<file path="src/rtl/ram_port_arbiter_if.sv">
// ram_port_arbiter_if: client-side handshake bundle plus the shared RAM port.
// slave is the arbiter's view; master is the clients/RAM side.
interface ram_port_arbiter_if #(
   parameter int unsigned NUM_CLIENTS = 2,
   parameter int unsigned ADDR_WIDTH  = 16,
   parameter int unsigned DATA_WIDTH  = 8
);
   logic [NUM_CLIENTS-1:0]            req;
   logic [NUM_CLIENTS-1:0]            wren;
   logic [NUM_CLIENTS*ADDR_WIDTH-1:0] address;
   logic [NUM_CLIENTS*DATA_WIDTH-1:0] data;
   logic [NUM_CLIENTS-1:0]            ack;
   logic [NUM_CLIENTS-1:0]            rvalid;
   logic [DATA_WIDTH-1:0]             rdata;
   logic [ADDR_WIDTH-1:0]             ram_address;
   logic [DATA_WIDTH-1:0]             ram_data;
   logic                              ram_wren;
   logic [DATA_WIDTH-1:0]             ram_q;

   modport slave (
      input  req, wren, address, data, ram_q,
      output ack, rvalid, rdata, ram_address, ram_data, ram_wren
   );

   modport master (
      output req, wren, address, data, ram_q,
      input  ack, rvalid, rdata, ram_address, ram_data, ram_wren
   );
endinterface

</file>
<file path="src/rtl/ram_port_arbiter.sv">
// ram_port_arbiter: shares one synchronous RAM port among NUM_CLIENTS requesters
// with round-robin grant, req/ack handshake and tagged pipelined read return.
// Optional macro RAM_ARB_CLIENT0_PRIORITY_EN: client 0 gets strict priority and
// the round-robin pointer covers clients 1..NUM_CLIENTS-1 only.
module ram_port_arbiter #(
   parameter int unsigned NUM_CLIENTS = 2,
   parameter int unsigned ADDR_WIDTH  = 16,
   parameter int unsigned DATA_WIDTH  = 8,
   parameter int unsigned RD_LATENCY  = 3
) (
   input logic               clock,
   input logic               reset,
   ram_port_arbiter_if.slave bus
);
   localparam int unsigned PTR_W = (NUM_CLIENTS > 1) ? $clog2(NUM_CLIENTS) : 1;
`ifdef RAM_ARB_CLIENT0_PRIORITY_EN
   localparam int unsigned RR_FIRST = (NUM_CLIENTS > 1) ? 1 : 0;
`else
   localparam int unsigned RR_FIRST = 0;
`endif
   localparam int unsigned       RR_COUNT = NUM_CLIENTS - RR_FIRST;
   localparam logic [PTR_W-1:0]  PTR_RST  = PTR_W'(RR_FIRST);

   logic [PTR_W-1:0]       ptr_q, ptr_d;
   logic [ADDR_WIDTH-1:0]  ram_address_q, ram_address_d;
   logic [DATA_WIDTH-1:0]  ram_data_q, ram_data_d;
   logic                   ram_wren_q, ram_wren_d;
   logic [RD_LATENCY-1:0]  pipe_vld_q, pipe_vld_d;
   logic [PTR_W-1:0]       pipe_cli_q [RD_LATENCY];
   logic [PTR_W-1:0]       pipe_cli_d [RD_LATENCY];
   logic [NUM_CLIENTS-1:0] rvalid_q, rvalid_d;

   logic                   found_c;
   logic [PTR_W-1:0]       win_c;
   logic [NUM_CLIENTS-1:0] grant_c;
   logic [ADDR_WIDTH-1:0]  sel_addr_c;
   logic [DATA_WIDTH-1:0]  sel_data_c;
   logic                   sel_wren_c;
   logic                   adv_c;
   int unsigned            idx_c;

   // Grant search: first requester at or after ptr (wrapping); nothing while in reset.
   always_comb begin
      found_c = 1'b0;
      win_c   = '0;
      grant_c = '0;
      idx_c   = 0;
      if (!reset) begin
`ifdef RAM_ARB_CLIENT0_PRIORITY_EN
         if (bus.req[0]) begin
            found_c = 1'b1;
         end
`endif
         for (int unsigned k = 0; k < RR_COUNT; k++) begin
            idx_c = 32'(ptr_q) + k;
            if (idx_c >= NUM_CLIENTS) begin
               idx_c = idx_c - RR_COUNT;
            end
            if (!found_c && bus.req[PTR_W'(idx_c)]) begin
               found_c = 1'b1;
               win_c   = PTR_W'(idx_c);
            end
         end
      end
      for (int unsigned i = 0; i < NUM_CLIENTS; i++) begin
         grant_c[i] = found_c && (win_c == PTR_W'(i));
      end
   end

   // Route the winning client's request fields.
   always_comb begin
      sel_addr_c = '0;
      sel_data_c = '0;
      sel_wren_c = 1'b0;
      for (int unsigned i = 0; i < NUM_CLIENTS; i++) begin
         if (win_c == PTR_W'(i)) begin
            sel_addr_c = bus.address[i*ADDR_WIDTH +: ADDR_WIDTH];
            sel_data_c = bus.data[i*DATA_WIDTH +: DATA_WIDTH];
            sel_wren_c = bus.wren[i];
         end
      end
   end

   // Only round-robin clients move the pointer; client 0 holds it when it has priority.
   always_comb begin
`ifdef RAM_ARB_CLIENT0_PRIORITY_EN
      adv_c = (win_c != '0) || (NUM_CLIENTS == 1);
`else
      adv_c = 1'b1;
`endif
   end

   // Next state: RAM port capture, pointer advance, read-tag shift and rvalid decode.
   always_comb begin
      ptr_d         = ptr_q;
      ram_address_d = ram_address_q;
      ram_data_d    = ram_data_q;
      ram_wren_d    = 1'b0;
      pipe_vld_d    = '0;
      pipe_cli_d    = pipe_cli_q;
      rvalid_d      = '0;
      if (found_c) begin
         ram_address_d = sel_addr_c;
         ram_data_d    = sel_data_c;
         ram_wren_d    = sel_wren_c;
         if (adv_c) begin
            if (32'(win_c) == NUM_CLIENTS - 1) begin
               ptr_d = PTR_RST;
            end else begin
               ptr_d = win_c + PTR_W'(1);
            end
         end
      end
      pipe_vld_d[0] = found_c & ~sel_wren_c;
      pipe_cli_d[0] = win_c;
      for (int unsigned k = 1; k < RD_LATENCY; k++) begin
         pipe_vld_d[k] = pipe_vld_q[k-1];
         pipe_cli_d[k] = pipe_cli_q[k-1];
      end
      for (int unsigned i = 0; i < NUM_CLIENTS; i++) begin
         rvalid_d[i] = pipe_vld_q[RD_LATENCY-1] && (pipe_cli_q[RD_LATENCY-1] == PTR_W'(i));
      end
   end

   // State registers; reset discards in-flight reads.
   always_ff @(posedge clock) begin
      if (reset) begin
         ptr_q         <= PTR_RST;
         ram_address_q <= '0;
         ram_data_q    <= '0;
         ram_wren_q    <= 1'b0;
         pipe_vld_q    <= '0;
         rvalid_q      <= '0;
         for (int unsigned k = 0; k < RD_LATENCY; k++) begin
            pipe_cli_q[k] <= '0;
         end
      end else begin
         ptr_q         <= ptr_d;
         ram_address_q <= ram_address_d;
         ram_data_q    <= ram_data_d;
         ram_wren_q    <= ram_wren_d;
         pipe_vld_q    <= pipe_vld_d;
         rvalid_q      <= rvalid_d;
         for (int unsigned k = 0; k < RD_LATENCY; k++) begin
            pipe_cli_q[k] <= pipe_cli_d[k];
         end
      end
   end

   assign bus.ack         = grant_c;
   assign bus.rvalid      = rvalid_q;
   assign bus.rdata       = bus.ram_q;
   assign bus.ram_address = ram_address_q;
   assign bus.ram_data    = ram_data_q;
   assign bus.ram_wren    = ram_wren_q;
endmodule

</file>
<file path="src/flat_wrapper.sv">
// flat-port wrapper written by rule: the top's interface ports become plain ports
module ram_port_arbiter_flat 
#(
   parameter int unsigned NUM_CLIENTS = 2,
   parameter int unsigned ADDR_WIDTH  = 16,
   parameter int unsigned DATA_WIDTH  = 8,
   parameter int unsigned RD_LATENCY  = 3
)
  (clock, reset, bus_req, bus_wren, bus_address, bus_data, bus_ram_q, bus_ack, bus_rvalid, bus_rdata, bus_ram_address, bus_ram_data, bus_ram_wren);
  ram_port_arbiter_if #(.NUM_CLIENTS(NUM_CLIENTS), .ADDR_WIDTH(ADDR_WIDTH), .DATA_WIDTH(DATA_WIDTH)) bus_i ();
  input logic clock;
  input logic reset;
  input wire logic [$bits(bus_i.req)-1:0] bus_req;
  input wire logic [$bits(bus_i.wren)-1:0] bus_wren;
  input wire logic [$bits(bus_i.address)-1:0] bus_address;
  input wire logic [$bits(bus_i.data)-1:0] bus_data;
  input wire logic [$bits(bus_i.ram_q)-1:0] bus_ram_q;
  output wire logic [$bits(bus_i.ack)-1:0] bus_ack;
  output wire logic [$bits(bus_i.rvalid)-1:0] bus_rvalid;
  output wire logic [$bits(bus_i.rdata)-1:0] bus_rdata;
  output wire logic [$bits(bus_i.ram_address)-1:0] bus_ram_address;
  output wire logic [$bits(bus_i.ram_data)-1:0] bus_ram_data;
  output wire logic [$bits(bus_i.ram_wren)-1:0] bus_ram_wren;
  assign bus_i.req = bus_req;
  assign bus_i.wren = bus_wren;
  assign bus_i.address = bus_address;
  assign bus_i.data = bus_data;
  assign bus_i.ram_q = bus_ram_q;
  assign bus_ack = bus_i.ack;
  assign bus_rvalid = bus_i.rvalid;
  assign bus_rdata = bus_i.rdata;
  assign bus_ram_address = bus_i.ram_address;
  assign bus_ram_data = bus_i.ram_data;
  assign bus_ram_wren = bus_i.ram_wren;
  ram_port_arbiter #(.NUM_CLIENTS(NUM_CLIENTS), .ADDR_WIDTH(ADDR_WIDTH), .DATA_WIDTH(DATA_WIDTH), .RD_LATENCY(RD_LATENCY)) u_core (.clock(clock), .reset(reset), .bus(bus_i));
endmodule
</file>
<file path="config.mk">
export PLATFORM = ihp-sg13g2
export DESIGN_NAME = ram_port_arbiter_flat
export DESIGN_NICKNAME = d
export VERILOG_FILES = /design/src/rtl/ram_port_arbiter_if.sv /design/src/rtl/ram_port_arbiter.sv /design/src/flat_wrapper.sv
export SDC_FILE = /design/constraint.sdc
export NUM_CORES = 1
export LEC_CHECK = 0
export BUFFER_PORTS_ARGS = -buffer_cell sg13g2_buf_2
export CAP_MARGIN = 0
export CORE_AREA = 25 25 118 121
export CTS_CLUSTER_SIZE = 5
export DETAILED_ROUTE_END_ITERATION = 16
export DIE_AREA = 0 0 143 146
export HOLD_SLACK_MARGIN = 0.03
export SLEW_MARGIN = 20
export SYNTH_ARGS = -nofsm -noshare
export SYNTH_HDL_FRONTEND = slang
export SYNTH_SLANG_ARGS = --single-unit
</file>
<file path="constraint.sdc">
create_clock -name clock -period 1.63 [get_ports clock]
set_input_delay 0.326 -clock clock [delete_from_list [all_inputs] [get_ports clock]]
set_output_delay 0.326 -clock clock [all_outputs]
set_load 0.1 [all_outputs]
</file>
# Yosys cells after proc, flatten, opt, wreduce, memory -nomap -nowiden
# Cells that the tools add are included.
op_classes:
  add_sub_neg: 4
  order_cmp: 4
  mux: 19
  bitwise: 5
  n_reduce_logical: 7
op_table:
  columns: ["cell", "n"]
  rows:
  - ["1-bit 2-to-1 mux", 17]
  - ["16-bit 2-to-1 mux", 1]
  - ["8-bit 2-to-1 mux", 1]
  - ["1-bit logical AND", 5]
  - ["1-bit by 2-bit less-than comparator with 1-bit output (second input constant)", 2]
  - ["1-bit NOT", 4]
  - ["1-bit by 1-bit adder with 2-bit output (second input constant)", 1]
  - ["1-bit by 2-bit greater-or-equal comparator with 1-bit output (second input constant)", 1]
  - ["2-bit greater-or-equal comparator (second input constant)", 1]
  - ["2-bit OR reduction", 1]
  - ["1-bit subtractor (second input constant)", 2]
  - ["1-bit adder (second input constant)", 1]
  - ["1-bit bitwise AND", 1]
  - ["1-bit zero test", 1]
totals:
  reg_bits: 34
  in_bits: 62
  out_inout_bits: 37
  word_cells: 48

# Logic depth before layout (Yosys ltp)
# Gate-level depths: netlist (run 1).
depth:
  ltp_word: 14
  depth_mapped: 5
  depth_no_buf: 3

# Worst setup path before layout (run 1)
# No wires, ideal clock.
synth_path:
  path_kind: "input port to output port"
  startpoint: "input bus_req[1]"
  endpoint: "output bus_ack[1]"
  t_arrival_ps: 1050
  required_time_ps: 1304
  setup_slack_ps: 254
  cell_stages: 5
  n_path_buf: 3
  cell_sequence: "nor2b_1 > buf_2 > buf_2 > and2_1 > buf_1"
synth_rtl:
  columns: ["element", "line", "text"]
  rows:
  - ["start: declaration", "flat_wrapper.sv:13", "input wire logic [$bits(bus_i.req)-1:0] bus_req;"]
  - ["end: declaration", "flat_wrapper.sv:18", "output wire logic [$bits(bus_i.ack)-1:0] bus_ack;"]

# Worst setup path in the final report (run 1)
layout_path:
  startpoint: "input bus_req[0]"
  endpoint: "output bus_ack[0]"
layout_via:
  elab_chain_len: 10
  elab_cells_between_ends: 15
  classes_between: "mux (11); bitwise (1); reduce/logical (3)"
layout_lines:
  columns: ["element", "line", "text"]
  rows:
  - ["1-bit 2-to-1 mux (not written as such) (2 in series)", "ram_port_arbiter.sv:59", "if (!found_c && bus.req[PTR_W'(idx_c)]) begin"]
  - ["1-bit 2-to-1 mux", "ram_port_arbiter.sv:59", null]
  - ["1-bit 2-to-1 mux", "ram_port_arbiter.sv:48", "if (!reset) begin"]
  - ["1-bit zero test", "ram_port_arbiter.sv:59", null]
  - ["1-bit logical AND", "ram_port_arbiter.sv:59", null]
  - ["1-bit 2-to-1 mux", "ram_port_arbiter.sv:59", null]
  - ["1-bit 2-to-1 mux", "ram_port_arbiter.sv:48", null]
  - ["1-bit NOT", "ram_port_arbiter.sv:66", "grant_c[i] = found_c && (win_c == PTR_W'(i));"]
  - ["1-bit logical AND (*)", "ram_port_arbiter.sv:66", null]
# Mark *: on every way between the ends. The rest lies on a longest branch, timed or not. The select of a mux whose other input is x is not followed.

==> impl.org, run 1 <==
** Clocking
- Insertion delay to the later sink of the worst-skew pair :: 0.23 ns
- Resize count post-CTS :: 0
- The clock net in this run drives a total of 34 sinks.
- Clock transition time at the flip-flop clock pins of the worst setup and hold paths :: 0.04 ns
- TritonCTS clock tree :: done
- Post-CTS Setup Bufs :: 0
- Master cell of the clock root buffer :: buf_4
- Buffers inserted to repair hold after CTS numbered 0.
- The clock tree synthesis step divided the H-tree into 3 levels.
- Inserted Clock Buffers :: 9
- Counting along the longest clock path gives a buffer depth of 2.

** Timing
- Setup repair after global routing left no endpoint under its margin.
- Dividing the final minimum period by the clock period gives 0.795.
- Measured against its own limit, the worst slew margin works out to 0.883.
- Setup violations remaining at the end of the flow were counted as 0.
- Number of max-fanout violations in the final report :: 0
- Static timing analysis puts the maximum clock frequency at 771 MHz.
- Transition at the pin with the smallest max-transition slack :: 0.294 ns
- Post-layout minimum cycle time :: 1.30 ns
- The final max-slew violation count came to 0.
- After routing, the total negative slack on setup checks comes to 0 ns.
- Clock skew on the completed layout was measured at 0.00290 ns.
- Worst setup slack after layout :: 0.333 ns
- The final-report hold violation count came to 0.

** Global routing
- Largest net degree at the start of global routing :: 9
- The first global-routing pass estimated 11.3 mm of wire.
- Total routing usage reported by global routing :: 0.0519
- The number of antenna violations at the first check in global routing is 0.
- Vias in the first global route :: 1656
- Total congestion overflow after global routing :: 0

** Synth
- In the synthesized netlist, the number of instances is 178.
- Share of synthesized area occupied by flip-flops and latches :: 0.563
- Portion of synthesized cell area occupied by the leading cell type :: 0.563
- Yosys instantiated no cell more often than nand3_1.
- The number of different library cells used by synthesis comes to 16.
- After synthesis the netlist holds a flip-flop and latch count of 34.
- Leading cell types by total area after synthesis :: dfrbpq_1 56%, nand3_1 23%, nand2_1 5.9%
- Yosys warning count :: 1
- Average size of a mapped cell :: 16.6 um2
- The mapped netlist covers 2960 um2.
- Top cells by count, synth :: 74 x nand3_1, 34 x dfrbpq_1, 24 x nand2_1
- Library cell occupying the most area in the post-synthesis netlist :: dfrbpq_1
- Among all flip-flop cells after synthesis, the most frequent one is dfrbpq_1.

** Drt
- Vias after detailed routing :: 1485
- Residual antenna-violating net count after detailed routing :: 0
- The first detailed-routing pass ran for 4 iterations.
- Detailed routing placed a total of 3.41 mm of wire on Metal3.
- DRC violation count after routing :: 0
- Wire segments on Metal4 add up to 38 um in the final route.
- The highest metal layer carrying signal wires in the routed design is Metal4.
- In the final routing, the length of wire on Metal2 measures 4.19 mm.
- Wire length after detailed routing :: 7.64 mm
- Using the TritonRoute via totals, the vias-per-cell ratio works out to 4.88.
- Post-DR wirelength/cell :: 25.1 um
- Number of DRC violations after detailed-routing iteration 0 :: 104

** Final layout
- Relative to the synthesized area, the layout overhead comes to 38.2%.
- Fill cell instance count of the final layout :: 546
- 0 antenna diodes ended up in the layout.
- Fraction of final layout cells with drive strength greater than 1 :: 0.309
- Summing all non-filler instances in the final layout gives an area of 4090 um2.
- The final layout contains 362 nets.

** Placement
- Cell area after placement :: 3920 um2
- The congestion estimate from routability-driven global placement came to 0.558.
- Number of I/O port buffers :: 82
- Summed over all nets, the half-perimeter wirelength after detailed placement is 6.32 mm.
- Setup WS pre-CTS :: 0.313 ns

** Worst hold path
- Hold depth :: 1
- The worst hold path begins at u_core.pipe_cli_q[0]$_SDFF_PP0_.
- The path class of the tightest hold or removal check is flip-flop to flip-flop.
- End of the worst hold path :: u_core.bus.rvalid[0]$_SDFF_PP0_

** Run status
- Status :: finished clean

** Die
- Vertical die dimension :: 146 um
- After floorplanning, the core was divided into 25 placement rows.
- # IOs :: 99
- After floorplanning, the core was sized to cover 8710 um2.
- Effective utilization at floorplan :: 0.340
- The die covers 20900 um2.
- The floorplan step set the die width to 143 um.
- The design received a total of 0 well taps at floorplan.

** Power and ir drop
- Static leakage power :: 307 nW
- Dividing total power by cell area gives a power density of 487 nW/um2.
- VDD sags by at most 3.98 mV.

** Setup path
- Highest cell delay on the worst timing path :: 0.26 ns
- Register-to-Register Setup Slack :: 0.62 ns
- Worst Reg2Reg Path Length in Cells :: 5
- In this run the critical register-to-register path is captured at u_core.bus.ram_address[11]$_SDFFE_PP0P_.
- For the worst setup path, the data required time is 1.30 ns.
- Crit Path Category :: input pin to primary output
- Worst setup SP type :: input pin
- Cells along the critical path :: buf_2 -> nor2b_1 -> and2_1 -> buf_16
- Critical Path End Type :: primary output
- Max stage delay cell, worst path :: nor2b_1
- The worst register-to-register path begins at u_core.ptr_q$_SDFFE_PP0P_.
- Worst-path fanout max :: 6
- At the worst endpoint, the arrival time is 0.97 ns.

** Job
- Max Cap Viol :: 0
==> worst max-delay path: cells and delay by family <==
family / cells / cell delay [ns]
buf+inv: 2 / 0.19
simple gates: 2 / 0.46
==> metal layers <==
| layer | GRT usage | vias to the layer above |
|---|---|---|
| Metal4 | 0 | 0 |
| Metal2 | 0.131 | 634 |
| Metal5 | 0 | - |
| Metal3 | 0.0812 | 9 |
| Metal1 | - | 842 |
==> placed cells by master (no fill, tap or decap) <==
master and instances:
nand2_1 24, tiehi 34, a21oi_1 3, nand2_2 1, dfrbpq_1 34, buf_2 81
buf_1 18, nand3_1 74, inv_1 8, and2_1 3, nor2b_1 6, nand3b_1 2
nor3_2 1, buf_4 9, nor3_1 2, buf_16 2, nand2b_1 2
==> final cells by class <==
| class | instances | area [um2] | share of cell area |
|---|---|---|---|
| timing repair buffer | 101 | 956 | 0.234 |
| tie | 34 | 247 | 0.0604 |
| clock buffer | 9 | 131 | 0.0320 |
| clock inverter | 6 | 32.7 | 0.00799 |
| sequential | 34 | 1670 | 0.408 |
| inverter | 2 | 10.9 | 0.00266 |
| multi-input combinational | 118 | 1040 | 0.255 |
==> registers in the layout, indices dropped and copies added (netlist names) <==
signal,count
u_core.pipe_vld_q,3
u_core.ptr_q,1
u_core.pipe_cli_d,2
u_core.bus.ram_wren,1
u_core.pipe_cli_q,1
u_core.bus.ram_data,8
u_core.bus.ram_address,16
u_core.bus.rvalid,2
==> worst max path at each step <==
stage | start | endpoint | cells after the start
after floorplan | bus_req[1] | bus_ack[1] | 5
after global placement | bus_req[0] | bus_ack[0] | 4
after detailed placement | bus_req[0] | u_core.bus.ram_address[2]$_SDFFE_PP0P_ | 6
after CTS | bus_req[0] | bus_ack[0] | 4
after global routing | bus_req[0] | bus_ack[0] | 4
final | bus_req[0] | bus_ack[0] | 4
==> cell families after synthesis <==
kind of cell / share of synthesized area
and+or+nand+nor: 0.344
DFF: 0.563
buffers and inverters: 0.0816
AOI/OAI and AO/OA: 0.00920
other: 0.00245
==> metrics by stage <==
step	util	hold WS (ns)	total power, mW	instances
after detailed placement	0.450	0.252	1.58	289
after CTS	0.469	0.254	2.00	304
after global placement	0.450	0.248	1.57	289
after global routing	0.469	0.242	2.07	304
after floorplan	-	0.230	1.50	211
final	0.469	0.258	1.99	304
==> power by group <==
part           total, mW  internal, mW  switching (mW)
Combinational      0.353        0.0974           0.255
Sequential          1.21          1.19          0.0152
Clock              0.431         0.213           0.217
Power figures use the tool's default switching activity.
==> run 2, diff against run 1 <==
- clock period: 1.63 -> 1.2 ns (I/O delays scaled with it)
==> impl.org, run 2 (synthesized netlist as in run 1, its figures left out) <==
** Run status
- The run finished with clean final reports.

** Die
- The floorplan step set the die height to 146 um.
- The floorplan step set the die width to 143 um.
- The initial utilization of the core area, before any placement, comes to 0.340.
- Die ar. :: 20900 um2
- Number of well-tap cells placed :: 0
- In this run the standard cell core region covers 8710 um2.
- 99 I/O pins were placed.
- After floorplanning, the core was divided into 25 placement rows.

** Placement
- After detailed placement, the total cell area comes to 3970 um2.
- Summed over all nets, the half-perimeter wirelength after detailed placement is 6.45 mm.
- The congestion estimate from routability-driven global placement came to 0.560.
- Input and output buffers added on the ports amount to 82.
- Prior to clock tree synthesis, the placed netlist has a worst setup slack of 0.144 ns.

** Setup path
- Worst Reg2Reg Path Length in Cells :: 5
- STA puts the critical path data required time at 0.96 ns.
- The worst register-to-register path begins at u_core.ptr_q$_SDFFE_PP0P_.
- Capture instance of the worst register-to-register path :: u_core.bus.ram_data[5]$_SDFFE_PP0P_
- Crit Path Category :: flip-flop to primary output
- Critical Path End Type :: primary output
- Worst setup SP type :: flip-flop
- Register-to-Register Setup Slack :: 0.27 ns
- Worst-path fanout max :: 7
- Data on the critical path arrives at its endpoint at 0.79 ns.

** Power and ir drop
- VDD IR max :: 4.37 mV
- The share of total power dissipated in sequential elements is 0.606.
- The share of total power dissipated in combinational logic is 0.181.
- The analysis attributes to cell leakage a power of 305 nW.
- Power Dens Cells :: 654 nW/um2
- Share of total power in the clock network :: 0.213
- Net switching power :: 0.657 mW
- Switching Fraction :: 0.243
- Internal :: 2.04 mW

** Clocking
- Hold_buf cts :: 0
- Resize count post-CTS :: 0
- Number of clock sinks seen by CTS :: 34
- TritonCTS built the clock tree.
- The H-tree was split into 3 levels.
- Buffers added to address setup during post-CTS repair amount to 0.
- Clock transition time at the flip-flop clock pins of the worst setup and hold paths :: 0.04 ns
- Insertion delay to the later sink of the worst-skew pair :: 0.23 ns
- Master cell of the clock root buffer :: buf_4
- Number of buffers on the longest clock path :: 2
- TritonCTS created 9 clock buffers.

** Timing
- Adding up every negative setup slack in the final design gives 0 ns.
- The number of max-fanout violations in the final report is 0.
- Max Freq :: 968 MHz
- In this run the tightest slew margin relative to its limit is 0.911.
- Setup repair after global routing left no endpoint under its margin.
- The final max-slew violation count is 0.
- Count of endpoints failing setup in the final report :: 0
- Transition at the pin with the smallest max-transition slack :: 0.224 ns
- Post-layout minimum cycle time :: 1.03 ns
- Final Hold Vio Count :: 0
- Fraction of the cycle the final worst path needs :: 0.861
- For the final database, setup skew stands at 0.00428 ns.
- Worst setup slack after layout :: 0.167 ns

** Worst hold path
- For hold timing, the worst endpoint is u_core.bus.ram_data[0]$_SDFFE_PP0P_.
- Critical hold path startpoint :: bus_data[0]
- Worst hold path class :: input pin to flip-flop
- The worst hold path was traced through 3 stages.

** Final layout
- The repair_antennas step left the layout with diodes totalling 0.
- Final #Nets :: 366
- Max FFs per register :: 16
- Synthesis-to-finish area growth :: 39.7%
- Final design instance area without fill :: 4130 um2
- Commonest cells after routing, fill and taps aside :: 90 x buf_2, 74 x nand3_1, 34 x dfrbpq_1, 34 x tiehi, 24 x nand2_1
- In the final layout, the share of cells above drive strength 1 is 0.334.
- Leaving out fill and tap cells, the most frequent cell in the layout is buf_2.

** Drt
- Dividing the detail-routed wire length by the instance count gives 25.8 um.
- Vias after detailed routing :: 1532
- DRC violation count after routing :: 0
- Residual antenna-violating net count after detailed routing :: 0
- Before antenna repair, the detailed router went through 4 iterations.
- Summed over all layers, the routed wires come to 7.95 mm.
- For this block, the initial DRC count from the detailed router was 88.
- In the routed layout, each cell is associated on average with a via count of 4.97.

** Global routing
- The first global-routing pass estimated 11.6 mm of wire.
- Antenna violations before repair :: 0
- Largest net degree at the start of global routing :: 9
- For this run, the total global-route usage over all layers was measured as 0.0531.
- The total overflow left after global routing is 0.
- Vias in the first global route :: 1635

** Job
- Max Cap Viol :: 0
-- run 2: worst max path at each step --
stage,start,endpoint,slack (ns)
after floorplan,bus_req[0],bus_ack[0],0.06
after global placement,bus_req[1],u_core.bus.ram_address[3]$_SDFFE_PP0P_,0.15
after detailed placement,bus_req[1],u_core.bus.ram_address[6]$_SDFFE_PP0P_,0.14
after CTS,u_core.ptr_q$_SDFFE_PP0P_,bus_ack[0],0.14
after global routing,u_core.ptr_q$_SDFFE_PP0P_,bus_ack[0],0.09
final,u_core.ptr_q$_SDFFE_PP0P_,bus_ack[0],0.17
-- run 2: critical path, stage by stage (launching register included) --
cell and delay (ns):
dfrbpq_1 0.20, nand2_2 0.12, and2_1 0.14, buf_16 0.10
-- run 2: layout make-up --
cell class / count / area, um2
Clock inverter: 6 / 32.7
Sequential cell: 34 / 1670
Multi-Input combinational cell: 118 / 1040
Timing Repair Buffer: 105 / 1000
Inverter: 2 / 10.9
Fill cell: 544 / 4580
Tie cell: 34 / 247
Clock buffer: 9 / 131
-- run 2: power groups by stage --
stage          Clock (mW)  Sequential, mW  Combinational (mW)
2_1_floorplan           0            1.87               0.169
3_3_place_gp            0            1.65               0.491
3_5_place_dp            0            1.66               0.491
5_1_grt             0.654            1.64               0.519
6_report            0.576            1.64               0.488
4_1_cts             0.595            1.64               0.492
-- run 2: routing by layer --
layer / routed length (um) / track usage / up-vias
Metal4: 42 / 0 / 0
Metal5: 0 / 0 / -
Metal3: 3550 / 0.0822 / 10
Metal2: 4360 / 0.135 / 677
Metal1: - / - / 845
-- run 2: per-stage QoR --
stage | hold slack, ns | total power, mW | utilization | std cells
2_1_floorplan | 0.230 | 2.04 | - | 211
3_3_place_gp | 0.234 | 2.14 | 0.456 | 293
3_5_place_dp | 0.239 | 2.15 | 0.456 | 293
4_1_cts | 0.185 | 2.72 | 0.474 | 308
5_1_grt | 0.167 | 2.81 | 0.474 | 308
6_report | 0.189 | 2.70 | 0.474 | 308
